## config.mk

```make
export PLATFORM = asap7
export DESIGN_NAME = spi_master_byte
export DESIGN_NICKNAME = d
export VERILOG_FILES = /design/src/rtl/spi_master_byte.sv
export SDC_FILE = /design/constraint.sdc
export NUM_CORES = 1
export LEC_CHECK = 0
export BUFFER_PORTS_ARGS = -buffer_cell BUFx2_ASAP7_75t_R
export CORE_AREA = 1.5 1.5 12.2 12.4
export CORNER = BC
export DETAILED_ROUTE_END_ITERATION = 16
export DIE_AREA = 0 0 13.7 13.9
export SYNTH_ARGS = -nofsm -noshare
export SYNTH_HDL_FRONTEND = slang
export SYNTH_SLANG_ARGS = --single-unit
```

## constraint.sdc

```tcl
# times in ps, capacitances in fF
create_clock -name clk -period 175 [get_ports clk]
set_input_delay 17.5 -clock clk [delete_from_list [all_inputs] [get_ports clk]]
set_output_delay 17.5 -clock clk [all_outputs]
set_load 0.5 [all_outputs]
```

## src/rtl/spi_master_byte.sv

```systemverilog
// Single-byte SPI master, mode 0 (SCLK idle low, MSB first), CS-framed transfers.
// Every output is a register, so no input reaches an output combinationally.
module spi_master_byte #(
   parameter int unsigned CLK_DIV = 4
) (
   input  logic       clk,
   input  logic       rst_n,
   input  logic       start,
   input  logic [7:0] tx_data,
   output logic       busy,
   output logic       done,
   output logic [7:0] rx_data,
   output logic       sclk,
   output logic       mosi,
   input  logic       miso,
   output logic       cs_n
);

   localparam int unsigned CNT_W = (CLK_DIV > 1) ? $clog2(CLK_DIV) : 1;
   localparam int unsigned BIT_W = 3;

   typedef enum logic [2:0] {
      IDLE     = 3'd0,
      SETUP    = 3'd1,
      SHIFT_HI = 3'd2,
      SHIFT_LO = 3'd3,
      HOLD     = 3'd4,
      GAP      = 3'd5
   } state_t;

   state_t             state_q, state_d;
   logic [CNT_W-1:0]   cnt_q, cnt_d;
   logic [BIT_W-1:0]   bit_q, bit_d;
   logic [7:0]         tx_q, tx_d;
   logic [7:0]         rx_sr_q, rx_sr_d;
   logic [7:0]         rx_data_q, rx_data_d;
   logic               sclk_q, sclk_d;
   logic               cs_n_q, cs_n_d;
   logic               mosi_q, mosi_d;
   logic               busy_q, busy_d;
   logic               done_q, done_d;
   logic               phase_end;

   // Phase timer expires on the last cycle of a CLK_DIV-long phase
   assign phase_end = (cnt_q == CNT_W'(CLK_DIV - 1));

   // State register with synchronous active-low reset
   always_ff @(posedge clk) begin
      if (!rst_n) begin
         state_q   <= IDLE;
         cnt_q     <= '0;
         bit_q     <= '0;
         tx_q      <= '0;
         rx_sr_q   <= '0;
         rx_data_q <= '0;
         sclk_q    <= 1'b0;
         cs_n_q    <= 1'b1;
         mosi_q    <= 1'b0;
         busy_q    <= 1'b0;
         done_q    <= 1'b0;
      end else begin
         state_q   <= state_d;
         cnt_q     <= cnt_d;
         bit_q     <= bit_d;
         tx_q      <= tx_d;
         rx_sr_q   <= rx_sr_d;
         rx_data_q <= rx_data_d;
         sclk_q    <= sclk_d;
         cs_n_q    <= cs_n_d;
         mosi_q    <= mosi_d;
         busy_q    <= busy_d;
         done_q    <= done_d;
      end
   end

   // Next-state and next-output logic for the transfer sequence
   always_comb begin
      state_d   = state_q;
      cnt_d     = cnt_q;
      bit_d     = bit_q;
      tx_d      = tx_q;
      rx_sr_d   = rx_sr_q;
      rx_data_d = rx_data_q;
      sclk_d    = sclk_q;
      cs_n_d    = cs_n_q;
      mosi_d    = mosi_q;
      busy_d    = busy_q;
      done_d    = 1'b0;

      if (state_q != IDLE) begin
         cnt_d = phase_end ? '0 : CNT_W'(cnt_q + 1'b1);
      end

      case (state_q)
         IDLE: begin
            sclk_d = 1'b0;
            cs_n_d = 1'b1;
            if (start) begin
               // MSB goes straight to mosi; the shift register keeps the remaining bits
               tx_d    = {tx_data[6:0], 1'b0};
               bit_d   = '0;
               cnt_d   = '0;
               cs_n_d  = 1'b0;
               busy_d  = 1'b1;
               mosi_d  = tx_data[7];
               state_d = SETUP;
            end
         end
         SETUP: begin
            if (phase_end) begin
               sclk_d  = 1'b1;
               state_d = SHIFT_HI;
            end
         end
         SHIFT_HI: begin
            if (phase_end) begin
               rx_sr_d = {rx_sr_q[6:0], miso};
               sclk_d  = 1'b0;
               if (bit_q == BIT_W'(7)) begin
                  state_d = HOLD;
               end else begin
                  mosi_d  = tx_q[7];
                  tx_d    = {tx_q[6:0], 1'b0};
                  bit_d   = BIT_W'(bit_q + 1'b1);
                  state_d = SHIFT_LO;
               end
            end
         end
         SHIFT_LO: begin
            if (phase_end) begin
               sclk_d  = 1'b1;
               state_d = SHIFT_HI;
            end
         end
         HOLD: begin
            if (phase_end) begin
               cs_n_d    = 1'b1;
               mosi_d    = 1'b0;
               rx_data_d = rx_sr_q;
               done_d    = 1'b1;
               state_d   = GAP;
            end
         end
         GAP: begin
            if (phase_end) begin
               busy_d  = 1'b0;
               state_d = IDLE;
            end
         end
         default: begin
            state_d = IDLE;
         end
      endcase
   end

   assign busy    = busy_q;
   assign done    = done_q;
   assign rx_data = rx_data_q;
   assign sclk    = sclk_q;
   assign mosi    = mosi_q;
   assign cs_n    = cs_n_q;

endmodule

```

==> summary.txt, run 1 <==
STA
--------------------------------------------------------------------------------
Min Tclk post-route ...............................................       169 ps
Final Cycle Share .................................................        96.6%
Worst rel slew slack ..............................................        84.6%
Final Hold Violating Endpoints ....................................            0
Summed negative setup slack over all endpoints ....................         0 ps
Worst clock skew ..................................................      3.00 ps
Max-slew violation count ..........................................            0
Final setup violation count .......................................            0
FMAX ..............................................................     5920 MHz
Worst Max-Slew Pin Slew ...........................................      49.3 ps
RSZ-0062 raised after global routing ..............................        false

GRT
--------------------------------------------------------------------------------
Maximum number of pins on one net before global-route repair ......           22
Total global routing overflow .....................................            0
Wire length of the first global-routing pass ......................       844 um
Overall Global Routing Usage ......................................        3.43%
Vias in the first global route ....................................        1,772

POWER AND IR DROP
--------------------------------------------------------------------------------
Maximum vdd drop ..................................................      8.49 mV
Leak pwr ..........................................................      20.7 nW
Total power per unit cell area .................................... 34,600 nW/um^2

LOGIC SYNTHESIS
--------------------------------------------------------------------------------
Avg Inst Size Synth ...............................................   0.133 um^2
Portion of the post-synthesis area used by sequential elements ....        37.7%
Count of state elements after synthesis ...........................           36
Synthesized instance count ........................................          209
Unique masters post-synth .........................................           32
Warning count from the yosys run ..................................            1
Post-synth net total ..............................................          221
Post-Synthesis Cell Area ..........................................    27.9 um^2

FINAL LAYOUT
--------------------------------------------------------------------------------
# nets final ......................................................          252
Final Instance Area ...............................................    32.7 um^2
Final-layout fill cell count ......................................          519
Area Growth Syn to Fin ............................................        17.5%
Fraction of final layout cells with drive strength greater than 1 .        41.1%
Reg area ..........................................................    10.5 um^2
Leading cell type in the layout, fill and taps excluded ........... DFFHQNx1_ASAP7_75t_R
Antenna fix cells .................................................            0
Multi-input gate area .............................................    14.3 um^2
Highest-count cells in the layout ignoring fill and taps .......... DFFHQNx1_ASAP7_75t_R, INVx1_ASAP7_75t_R, BUFx2_ASAP7_75t_R

ROUTE
--------------------------------------------------------------------------------
Number of vias per cell ...........................................         5.97
Antenna Nets Post-Route ...........................................            0
Number of remaining DRC errors ....................................            0
Sum of M4 wire segment lengths after detailed routing .............        32 um
Sum of M3 wire segment lengths after detailed routing .............       258 um
Highest metal layer with signal wires .............................           M5
Total via count in the routed design ..............................        1,904
Average wire length per cell after detail routing .................      1.68 um
Total Routed Length ...............................................       536 um
DRT iter0 DRCs ....................................................           68
Detailed-router iteration count before antenna repair .............            3
Post-route M2 wirelength ..........................................       216 um

PLACED DESIGN
--------------------------------------------------------------------------------
Post-Place Cell Area ..............................................    31.8 um^2
Final Wtd Congestion ..............................................        0.533
Detailed-placement wirelength estimate ............................       393 um
Number of buffer cells added on primary ports .....................           24

CTS
--------------------------------------------------------------------------------
Clock-pin slew on the worst setup and hold paths ..................        18 ps
Maximum level of the CTS H-tree ...................................            2
Root buffer selected by CTS ....................................... BUFx4_ASAP7_75t_R
Post-CTS Setup Bufs ...............................................            0
CTS tree ..........................................................         done
Clock Latency Late Sink ...........................................        42 ps
Clk buf depth .....................................................            2
Sink count of the clock tree ......................................           36
Number of buffers added by the clock tree synthesis step ..........            5

SETUP PATH
--------------------------------------------------------------------------------
Delay of the slowest critical-path stage ..........................        54 ps
Crit path max fanout ..............................................           18
Buffering stage count on the worst path with inverters included ...            3
Worst Setup Path Type .............................................      reg2reg
Sort of element at the start of the critical path .................    flip-flop
Chain of cells forming the critical path .......................... BUFx3, INVx2, AND4x1, BUFx6f, NAND2x1, OA211x2
Critical Path RT ..................................................       217 ps
CP Data Arrival Time ..............................................       211 ps
Nature of the critical path endpoint ..............................    flip-flop
Family with the most delay on the worst path ......................   flip-flops
Crit-path slowest cell ............................................ DFFHQNx1_ASAP7_75t_R

DIE
--------------------------------------------------------------------------------
DIE AREA ..........................................................     190 um^2
Chip width ........................................................      13.7 um
Top-level port count ..............................................           25
Core Footprint ....................................................     112 um^2
Die outline height ................................................      13.9 um
Number of rows created at floorplan ...............................           39
Initial core utilization ..........................................        24.9%

STATUS
--------------------------------------------------------------------------------
Outcome ........................................................... finished, final reports clean

FLOW RUN
--------------------------------------------------------------------------------
Number of violations of the max-capacitance limit .................            0

MIN PATH
--------------------------------------------------------------------------------
Kind of path behind the tightest hold check .......................       in2reg

-- metal layers --
layer	up-vias	GRT usage [%]
M2	1017	7.57
M4	22	0.874
M6	0	0
M5	0	1.88
M7	-	0
M1	795	-
M3	70	6.47
-- timing repair --
| action | CTS | global route |
|---|---|---|
| resized for setup | 0 | 1 |
| endpoints found under the setup margin | 0 | 2 |
| hold buffers | 1 | 0 |
| hold endpoints to repair | 1 | 0 |
-- stage by stage --
step | hold WS, ps | total power [mW] | setup slack (ps) | cells | util (%)
global route | 10.6 | 1.17 | 0.384 | 319 | 29.2
CTS | 9.23 | 1.14 | 4.19 | 319 | 29.2
floorplan | 28.9 | 0.877 | 4.38 | 209 | -
global placement | 39.8 | 0.915 | 2.83 | 310 | 28.4
finish | 8.81 | 1.13 | 6.02 | 319 | 29.2
detailed placement | 39.8 | 0.915 | 1.44 | 310 | 28.4
-- logic make-up after synthesis --
kind of cell,synth area share (%)
buffers and inverters,11.0
and+or+nand+nor,24.1
DFF,37.7
AOI/OAI and AO/OA,27.3
-- path summary, 6_finish.rpt --
check	from	slack, ps	cells past startpoint	end
worst max-delay path	state_q[2]$_SDFFE_PN0P_	6	6	rx_data[1]$_SDFFE_PN0P_
worst min-delay path	start	9	4	bit_q[2]$_SDFFE_PN0P_
worst max register to register	state_q[2]$_SDFFE_PN0P_	6	6	rx_data[1]$_SDFFE_PN0P_
worst min register to register	tx_q[3]$_SDFFE_PN0P_	40	1	tx_q[3]$_SDFFE_PN0P_
-- flip-flops by register name, summed over array words and instances (netlist names) --
name     flops
busy         1
cs_n         1
rx_sr_q      8
rx_data      8
sclk         1
done         1
bit_q        3
tx_q         7
mosi         1
state_q      3
cnt_q        2
-- where the power goes --
group | leakage [nW] | internal, mW | total, mW | switching [mW]
combinational | 14.1 | 0.214 | 0.459 | 0.244
sequential | 5.86 | 0.406 | 0.448 | 0.0417
clock | 0.701 | 0.117 | 0.227 | 0.110
total | 20.7 | 0.738 | 1.13 | 0.396
-- cells in the mapped netlist --
master                 n  area [um^2]
AO22x1_ASAP7_75t_R     1        0.131
NOR2x1_ASAP7_75t_R     6        0.525
AOI21x1_ASAP7_75t_R    1        0.117
OAI21x1_ASAP7_75t_R    8        0.933
AO32x1_ASAP7_75t_R     2        0.233
BUFx3_ASAP7_75t_R      5        0.437
NOR3x1_ASAP7_75t_R     2        0.321
BUFx4f_ASAP7_75t_R     1        0.117
BUFx2_ASAP7_75t_R      7        0.510
OR4x1_ASAP7_75t_R      5        0.510
BUFx6f_ASAP7_75t_R     3        0.437
AO21x2_ASAP7_75t_R     2        0.204
AO211x2_ASAP7_75t_R    1        0.233
INVx1_ASAP7_75t_R     27         1.18
AND4x1_ASAP7_75t_R     3        0.306
AOI211x1_ASAP7_75t_R   8         1.40
DFFHQNx1_ASAP7_75t_R  36         10.5
BUFx12f_ASAP7_75t_R    1        0.262
AO21x1_ASAP7_75t_R     6        0.525
AO31x2_ASAP7_75t_R     1        0.233
AND3x4_ASAP7_75t_R     2        0.408
OA211x2_ASAP7_75t_R   20         2.33
AND2x2_ASAP7_75t_R    10        0.875
OR3x1_ASAP7_75t_R     10        0.875
NAND2x1_ASAP7_75t_R   16         1.40
INVx2_ASAP7_75t_R      2        0.117
AND3x1_ASAP7_75t_R     5        0.437
OR2x2_ASAP7_75t_R      1       0.0875
NAND2x2_ASAP7_75t_R    1        0.146
OA21x2_ASAP7_75t_R     6        0.612
AND5x1_ASAP7_75t_R     7        0.816
OA31x2_ASAP7_75t_R     3        0.656
-- worst min-delay path: cells and delay by family --
| kind | cells | cell delay, ps |
|---|---|---|
| simple gates | 1 | 15 |
| compound gates | 1 | 7 |
| buf+inv | 2 | 23 |
-- cell type report --
class	count	share of cell area [%]
clock buffers	7	2.49
clock inverters	1	0.223
inverters	29	3.96
multi-input cells	127	43.8
flip-flops and latches	36	32.1
well taps	78	6.95
repair buffers	41	10.6
Note: power is estimated with default switching activity, not from simulation.
==> run 2, diff against run 1 <==
--- a/config.mk
+++ b/config.mk
@@ -5,11 +5,13 @@
 export SDC_FILE = /design/constraint.sdc
 export NUM_CORES = 1
 export LEC_CHECK = 0
+export ABC_AREA = 1
 export BUFFER_PORTS_ARGS = -buffer_cell BUFx2_ASAP7_75t_R
-export CORE_AREA = 1.5 1.5 12.2 12.4
+export CORE_AREA = 1.5 1.5 12.1 12.3
 export CORNER = BC
+export CTS_BUF_LIST = BUFx4_ASAP7_75t_R
 export DETAILED_ROUTE_END_ITERATION = 16
-export DIE_AREA = 0 0 13.7 13.9
+export DIE_AREA = 0 0 13.6 13.8
 export SYNTH_ARGS = -nofsm -noshare
 export SYNTH_HDL_FRONTEND = slang
 export SYNTH_SLANG_ARGS = --single-unit
==> run 2 against run 1 <==
  * Critical endpoint is now tx_q[3]$_SDFFE_PN0P_
  * Clock skew is 0.23 ps higher
  * Clock power decreased by 15%
  * Maximum frequency decreased by 0.82%
  * Die area fell by 1.4%
  * Total power up 7.9%
  * Sequential share of layout area decreased by 1.2 points
  * Synthesized area is 1.7% lower
  * Largest cell class unchanged
  * Routed wire length decreased by 11%
  * Sequential power shrank 1%
  * Synthesized cell count is the same
==> summary.txt, run 2 <==
FINAL LAYOUT
--------------------------------------------------------------------------------
Area Growth Syn to Fin ............................................        24.4%
Antenna fix cells .................................................            0
Utilization after layout ..........................................        30.6%
Leading cell type in the layout, fill and taps excluded ........... DFFHQNx1_ASAP7_75t_R
Post-Layout Cell Count ............................................          338
Fraction of final layout cells with drive strength greater than 1 .        38.5%
# nets final ......................................................          271
Highest-count cells in the layout ignoring fill and taps .......... DFFHQNx1_ASAP7_75t_R, INVx1_ASAP7_75t_R, BUFx2_ASAP7_75t_R

ROUTE
--------------------------------------------------------------------------------
Sum of M3 wire segment lengths after detailed routing .............       205 um
Number of remaining DRC errors ....................................            0
Antenna Nets Post-Route ...........................................            0
Highest metal layer with signal wires .............................           M5
DRT iter0 DRCs ....................................................           44
Detailed-router iteration count before antenna repair .............            3
Total Routed Length ...............................................       475 um
Total via count in the routed design ..............................        1,816
Number of vias per cell ...........................................         5.37
Average wire length per cell after detail routing .................      1.41 um
Post-route M2 wirelength ..........................................       213 um
Sum of M4 wire segment lengths after detailed routing .............        40 um

PLACED DESIGN
--------------------------------------------------------------------------------
Number of buffer cells added on primary ports .....................           24
Final Wtd Congestion ..............................................        0.576
Cell Count Post-Placement .........................................          325
Detailed-placement wirelength estimate ............................       365 um

GRT
--------------------------------------------------------------------------------
Overall Global Routing Usage ......................................        3.11%
Vias in the first global route ....................................        1,670
Wire length of the first global-routing pass ......................       759 um
Maximum number of pins on one net before global-route repair ......           17
Total global routing overflow .....................................            0

STA
--------------------------------------------------------------------------------
Final Hold Violating Endpoints ....................................            0
Final setup violation count .......................................            0
Worst rel slew slack ..............................................        83.4%
Final Cycle Share .................................................        97.4%
Worst clock skew ..................................................      3.23 ps
FMAX ..............................................................     5870 MHz
Max-slew violation count ..........................................            0
Min Tclk post-route ...............................................       170 ps
Worst Max-Slew Pin Slew ...........................................      53.0 ps
RSZ-0062 raised after global routing ..............................         true

SETUP PATH
--------------------------------------------------------------------------------
CP Data Arrival Time ..............................................       211 ps
Worst-case reg-to-reg path depth ..................................            7
Critical register-to-register path endpoint ....................... tx_q[3]$_SDFFE_PN0P_
Most common cell type on the critical path ........................ NAND2x2_ASAP7_75t_R
Reg2Reg Launch Point .............................................. state_q[1]$_SDFFE_PN0P_
Nature of the critical path endpoint ..............................    flip-flop
Delay of the slowest critical-path stage ..........................        53 ps
Worst R2R Setup Slack .............................................         5 ps
Worst Setup Path Type .............................................      reg2reg
Crit-path slowest cell ............................................ DFFHQNx2_ASAP7_75t_R
Chain of cells forming the critical path .......................... NAND2x2, NOR3x2, AOI21x1, BUFx6f, NAND2x2, OAI21x1, NOR2x2
Sort of element at the start of the critical path .................    flip-flop
Critical Path RT ..................................................       215 ps
Crit path max fanout ..............................................            6

CTS
--------------------------------------------------------------------------------
Clock-pin slew on the worst setup and hold paths ..................        20 ps
Sink count of the clock tree ......................................           36
Maximum level of the CTS H-tree ...................................            2
Number of buffers added by the clock tree synthesis step ..........            5
CTS tree ..........................................................         done
Clock Latency Late Sink ...........................................        42 ps
Clk buf depth .....................................................            2
Root buffer selected by CTS ....................................... BUFx4_ASAP7_75t_R

LOGIC SYNTHESIS
--------------------------------------------------------------------------------
Post-Synthesis Cell Area ..........................................    27.4 um^2
Portion of the post-synthesis area used by sequential elements ....        38.3%
Library cell with the highest instance count after synthesis ...... DFFHQNx1_ASAP7_75t_R
Ranking of synthesized cells by area .............................. DFFHQNx1_ASAP7_75t_R, NAND2x1_ASAP7_75t_R, INVx1_ASAP7_75t_R, AOI21x1_ASAP7_75t_R, NOR2x1_ASAP7_75t_R
Warning count from the yosys run ..................................            1
Area leader, netlist .............................................. DFFHQNx1_ASAP7_75t_R
Avg Inst Size Synth ...............................................   0.131 um^2
FFs w/ async S/R, synth ...........................................           0%
Most used flip-flop cell after synthesis .......................... DFFHQNx1_ASAP7_75t_R
Post-synth net total ..............................................          221
Unique masters post-synth .........................................           24
Synth top cells by count .......................................... DFFHQNx1_ASAP7_75t_R, INVx1_ASAP7_75t_R, NAND2x1_ASAP7_75t_R, NOR2x1_ASAP7_75t_R, AO21x1_ASAP7_75t_R
Count of state elements after synthesis ...........................           36
Synthesized instance count ........................................          209
Yosys top cell area share .........................................        38.3%

POWER AND IR DROP
--------------------------------------------------------------------------------
Total power per unit cell area .................................... 35,900 nW/um^2
Maximum vdd drop ..................................................      7.59 mV
Leak pwr ..........................................................      20.7 nW
Total design power ................................................      1.22 mW

STATUS
--------------------------------------------------------------------------------
Outcome ........................................................... finished, final reports clean

DIE
--------------------------------------------------------------------------------
Die outline height ................................................      13.8 um
Initial core utilization ..........................................        24.6%
DIE AREA ..........................................................     188 um^2
Core Footprint ....................................................     111 um^2
Number of rows created at floorplan ...............................           39
Top-level port count ..............................................           25
Chip width ........................................................      13.6 um

FLOW RUN
--------------------------------------------------------------------------------
Number of violations of the max-capacitance limit .................            0

MIN PATH
--------------------------------------------------------------------------------
Hold path cells ...................................................            5
Kind of path behind the tightest hold check .......................       in2reg
Hold path startpoint ..............................................   tx_data[7]
Sink of the worst hold path ....................................... mosi$_SDFFE_PN0P_

==> run 2: cell count changes after synthesis, moves of 6 or more <==
| cell | before | now |
|---|---|---|
| AND5x1_ASAP7_75t_R | 7 | 0 |
| AO21x1_ASAP7_75t_R | 6 | 13 |
| AOI211x1_ASAP7_75t_R | 8 | 1 |
| AOI21x1_ASAP7_75t_R | 1 | 12 |
| INVx1_ASAP7_75t_R | 27 | 35 |
| NAND2x1_ASAP7_75t_R | 16 | 25 |
| NAND3x1_ASAP7_75t_R | 0 | 6 |
| NOR2x1_ASAP7_75t_R | 6 | 15 |
| NOR2x2_ASAP7_75t_R | 0 | 8 |
| OA211x2_ASAP7_75t_R | 20 | 10 |
| OA21x2_ASAP7_75t_R | 6 | 0 |
| OAI22x1_ASAP7_75t_R | 0 | 8 |
| OR3x1_ASAP7_75t_R | 10 | 0 |
==> run 2: metrics by stage <==
stage	worst slack, ps	setup TNS, ps	hold slack, ps	cell area [um^2]
floorplan	-24.8	-142	26.2	27.5
global placement	-0.570	-0.570	36.1	32.8
detailed placement	-1.88	-6.74	36.0	32.8
CTS	0.0343	0	2.37	33.7
global route	-1.07	-1.39	2.30	34.1
finish	4.62	0	2.76	34.1
==> run 2: how the worst max path moves through the flow <==
| stage | startpoint | endpoint | depth (start not counted) |
|---|---|---|---|
| after floorplan | state_q[1]$_SDFFE_PN0P_ | tx_q[3]$_SDFFE_PN0P_ | 7 |
| after global placement | state_q[2]$_SDFFE_PN0P_ | state_q[0]$_SDFFE_PN0P_ | 7 |
| after detailed placement | state_q[0]$_SDFFE_PN0P_ | tx_q[7]$_SDFFE_PN0P_ | 7 |
| after CTS | state_q[0]$_SDFFE_PN0P_ | tx_q[2]$_SDFFE_PN0P_ | 7 |
| after global routing | state_q[2]$_SDFFE_PN0P_ | bit_q[2]$_SDFFE_PN0P_ | 8 |
| final | state_q[1]$_SDFFE_PN0P_ | tx_q[3]$_SDFFE_PN0P_ | 7 |
==> run 2: power by group <==
part	internal [mW]	leakage, nW	switching [mW]
combinational	0.261	14.2	0.327
sequential	0.401	5.95	0.0409
clock	0.0771	0.527	0.117
total	0.739	20.7	0.484
==> run 2: cell families (layout without fill, tap and decap cells) <==
kind of cell,Yosys count,after routing,synth area share [%]
AOI/OAI and AO/OA,55,55,23.3
and+or+nand+nor,73,74,29.1
buffers and inverters,44,94,8.67
DFF,36,36,38.3
xor gates and xnor gates,1,1,0.585
==> run 2: per-layer routing <==
layer	vias to the layer above	GRT usage, %
M7	-	0
M6	0	0
M5	0	0.962
M4	16	1.58
M3	75	5.40
M2	956	7.41
M1	769	-
==> run 2: what timing repair did <==
item                                   4_1_cts  5_1_grt
endpoints found under the hold margin        5        0
setup buffers                                0        1
setup endpoints to repair                    0       10
resized for setup                            0        4
hold buffers                                 3        0
==> run 2: area by class of cell <==
class	instances	area [um^2]
clock buffers	5	0.510
repair buffers	49	4.07
well taps	78	2.27
fillers	526	77.4
multi-input cells	130	14.8
clock inverters	3	0.219
inverters	37	1.69
flip-flops and latches	36	10.5
==> run 2: critical path, delay by kind of cell (launching register included) <==
kind,cells,cell delay (ps)
compound gates,2,39
buf+inv,1,17
flops,1,53
simple gates,4,56
==> run 3, diff against run 2 <==
--- a/config.mk
+++ b/config.mk
@@ -7,11 +7,11 @@
 export LEC_CHECK = 0
 export ABC_AREA = 1
 export BUFFER_PORTS_ARGS = -buffer_cell BUFx2_ASAP7_75t_R
-export CORE_AREA = 1.5 1.5 12.1 12.3
+export CORE_AREA = 1.5 1.5 9.9 10.1
 export CORNER = BC
 export CTS_BUF_LIST = BUFx4_ASAP7_75t_R
 export DETAILED_ROUTE_END_ITERATION = 16
-export DIE_AREA = 0 0 13.6 13.8
+export DIE_AREA = 0 0 11.4 11.6
 export SYNTH_ARGS = -nofsm -noshare
 export SYNTH_HDL_FRONTEND = slang
 export SYNTH_SLANG_ARGS = --single-unit
==> run 3 against run 2 <==
  * Die area shrank 30%
  * Routed wire length down 1.3%
  * Sequential share of layout area grew 0.39 points
  * Setup slack worse by 0.72 ps
  * Design area down 1.1%
  * Critical endpoint is now tx_q[2]$_SDFFE_PN0P_
  * Maximum frequency fell by 0.42%
==> summary.txt, run 3 (same netlist as run 2, synthesis figures left out) <==
SETUP PATH
--------------------------------------------------------------------------------
Crit path max fanout ..............................................           13
Worst Setup Path Type .............................................      reg2reg
Critical Path RT ..................................................       209 ps
Worst-case reg-to-reg path depth ..................................            6
Sort of element at the start of the critical path .................    flip-flop
Worst R2R Setup Slack .............................................         4 ps
Nature of the critical path endpoint ..............................    flip-flop
Worst setup path end .............................................. tx_q[2]$_SDFFE_PN0P_
Reg2Reg Launch Point .............................................. state_q[0]$_SDFFE_PN0P_
Origin of the worst setup path .................................... state_q[0]$_SDFFE_PN0P_
CP Data Arrival Time ..............................................       206 ps
Critical register-to-register path endpoint ....................... tx_q[2]$_SDFFE_PN0P_

GRT
--------------------------------------------------------------------------------
Maximum number of pins on one net before global-route repair ......           17
Vias in the first global route ....................................        1,756
Overall Global Routing Usage ......................................        4.45%
Wire length of the first global-routing pass ......................       784 um
Total global routing overflow .....................................            0

CTS
--------------------------------------------------------------------------------
Clock Latency Late Sink ...........................................        42 ps
CTS tree ..........................................................         done
Root buffer selected by CTS ....................................... BUFx4_ASAP7_75t_R
Sink count of the clock tree ......................................           36
Clk buf depth .....................................................            2
Number of buffers added by the clock tree synthesis step ..........            5
Maximum level of the CTS H-tree ...................................            2
Clock-pin slew on the worst setup and hold paths ..................        18 ps

MIN PATH
--------------------------------------------------------------------------------
Kind of path behind the tightest hold check .......................       in2reg

PLACED DESIGN
--------------------------------------------------------------------------------
Final Wtd Congestion ..............................................        0.554
Detailed-placement wirelength estimate ............................       354 um
Number of buffer cells added on primary ports .....................           24
Worst slack, placed ...............................................     -3.48 ps

STA
--------------------------------------------------------------------------------
Final Cycle Share .................................................        97.8%
Worst rel slew slack ..............................................        83.0%
Worst clock skew ..................................................      2.41 ps
Summed negative setup slack over all endpoints ....................         0 ps
Setup WS post-layout ..............................................      3.90 ps
Final Hold Violating Endpoints ....................................            0
Final setup violation count .......................................            0
Min Tclk post-route ...............................................       171 ps
RSZ-0062 raised after global routing ..............................         true
Hold_ws ...........................................................     0.898 ps
FMAX ..............................................................     5840 MHz
Worst Max-Slew Pin Slew ...........................................      54.3 ps
Max-slew violation count ..........................................            0

STATUS
--------------------------------------------------------------------------------
Outcome ........................................................... finished, final reports clean

ROUTE
--------------------------------------------------------------------------------
Detailed-router iteration count before antenna repair .............            2
Total via count in the routed design ..............................        1,790
Number of vias per cell ...........................................         5.52
Antenna Nets Post-Route ...........................................            0
Average wire length per cell after detail routing .................      1.45 um
Total Routed Length ...............................................       469 um
DRT iter0 DRCs ....................................................           22
Number of remaining DRC errors ....................................            0

FINAL LAYOUT
--------------------------------------------------------------------------------
Final-layout fill cell count ......................................          398
Fraction of final layout cells with drive strength greater than 1 .        39.3%
Highest-count cells in the layout ignoring fill and taps .......... INVx1_ASAP7_75t_R, DFFHQNx1_ASAP7_75t_R, BUFx2_ASAP7_75t_R
# nets final ......................................................          273
Antenna fix cells .................................................            0
Area Growth Syn to Fin ............................................        23.0%

POWER AND IR DROP
--------------------------------------------------------------------------------
Total power per unit cell area .................................... 36,200 nW/um^2
Leak pwr ..........................................................      20.7 nW
Maximum vdd drop ..................................................      6.73 mV
Total design power ................................................      1.22 mW

DIE
--------------------------------------------------------------------------------
DIE AREA ..........................................................     132 um^2
Number of rows created at floorplan ...............................           31
Initial core utilization ..........................................        39.1%
Chip width ........................................................      11.4 um
Die outline height ................................................      11.6 um
Core Footprint ....................................................    70.1 um^2
Top-level port count ..............................................           25

FLOW RUN
--------------------------------------------------------------------------------
Number of violations of the max-capacitance limit .................            0

-- run 3: cell types whose count changed in the layout (fill, tap and decap cells not counted) --
cell                  delta
AND2x4_ASAP7_75t_R       -1
DFFHQNx2_ASAP7_75t_R     +1
AND2x2_ASAP7_75t_R       +1
BUFx3_ASAP7_75t_R        +4
BUFx6f_ASAP7_75t_R       -1
BUFx2_ASAP7_75t_R        -1
NAND2x1_ASAP7_75t_R      +1
NOR2x1_ASAP7_75t_R       -1
DFFHQNx1_ASAP7_75t_R     -1
NOR2x2_ASAP7_75t_R       +1
NAND2x2_ASAP7_75t_R      -1
-- run 3: report_power, final --
| part | switching [mW] | total (mW) | internal [mW] |
|---|---|---|---|
| clock | 0.116 | 0.193 | 0.0771 |
| sequential | 0.0477 | 0.450 | 0.403 |
| combinational | 0.316 | 0.576 | 0.260 |
| total | 0.480 | 1.22 | 0.740 |
-- run 3: per-layer routing --
layer / vias to the layer above / global-route usage [%] / wire length, um
M3: 56 / 8.48 / 214
M5: 0 / 1.14 / 8
M1: 773 / - / -
M2: 951 / 9.91 / 211
M4: 10 / 2.12 / 34
M7: - / 0 / 0
M6: 0 / 0 / 0
-- run 3: worst min path at each step --
| stage | start | end | slack [ps] | cells past startpoint |
|---|---|---|---|---|
| floorplan | start | cs_n$_SDFFE_PN1P_ | 26 | 2 |
| global placement | rx_sr_q[7]$_SDFFE_PN0P_ | rx_data[7]$_SDFFE_PN0P_ | 36 | 1 |
| detailed placement | rx_data[6]$_SDFFE_PN0P_ | rx_data[6]$_SDFFE_PN0P_ | 36 | 1 |
| CTS | rst_n | bit_q[2]$_SDFFE_PN0P_ | 0.3 | 3 |
| global route | rst_n | bit_q[2]$_SDFFE_PN0P_ | 2 | 3 |
| finish | rst_n | bit_q[2]$_SDFFE_PN0P_ | 0.9 | 3 |
-- run 3: stage by stage --
stage	util, %	area [um^2]	std cells
after floorplan	-	27.5	209
after global placement	46.1	32.3	310
after detailed placement	46.1	32.3	310
after CTS	47.4	33.2	320
after global routing	48.1	33.7	324
final	48.1	33.7	324
-- run 3: repair_timing --
action / 4_1_cts / 5_1_grt
resized for setup: 1 / 4
pin swaps: 0 / 4
hold endpoints to repair: 2 / 0
hold buffers: 2 / 0
setup buffers: 0 / 3
cloned: 0 / 1
setup endpoints to repair: 3 / 25
-- run 3: critical path, stage by stage, from the launching register on --
cell and delay (ps):
DFFHQNx2_ASAP7_75t_R 55, NAND2x2_ASAP7_75t_R 18, NOR3x2_ASAP7_75t_R 14, AOI21x1_ASAP7_75t_R 17, NAND2x2_ASAP7_75t_R 21, AND2x2_ASAP7_75t_R 27
NOR2x2_ASAP7_75t_R 7
-- run 3: area by class of cell --
class | count | area [um^2] | share of cell area [%]
multi-input cells | 130 | 14.7 | 43.7
flip-flops and latches | 36 | 10.5 | 31.3
repair buffers | 51 | 4.20 | 12.5
well taps | 62 | 1.81 | 5.36
inverters | 37 | 1.69 | 5.02
clock buffers | 5 | 0.510 | 1.51
clock inverters | 3 | 0.219 | 0.649
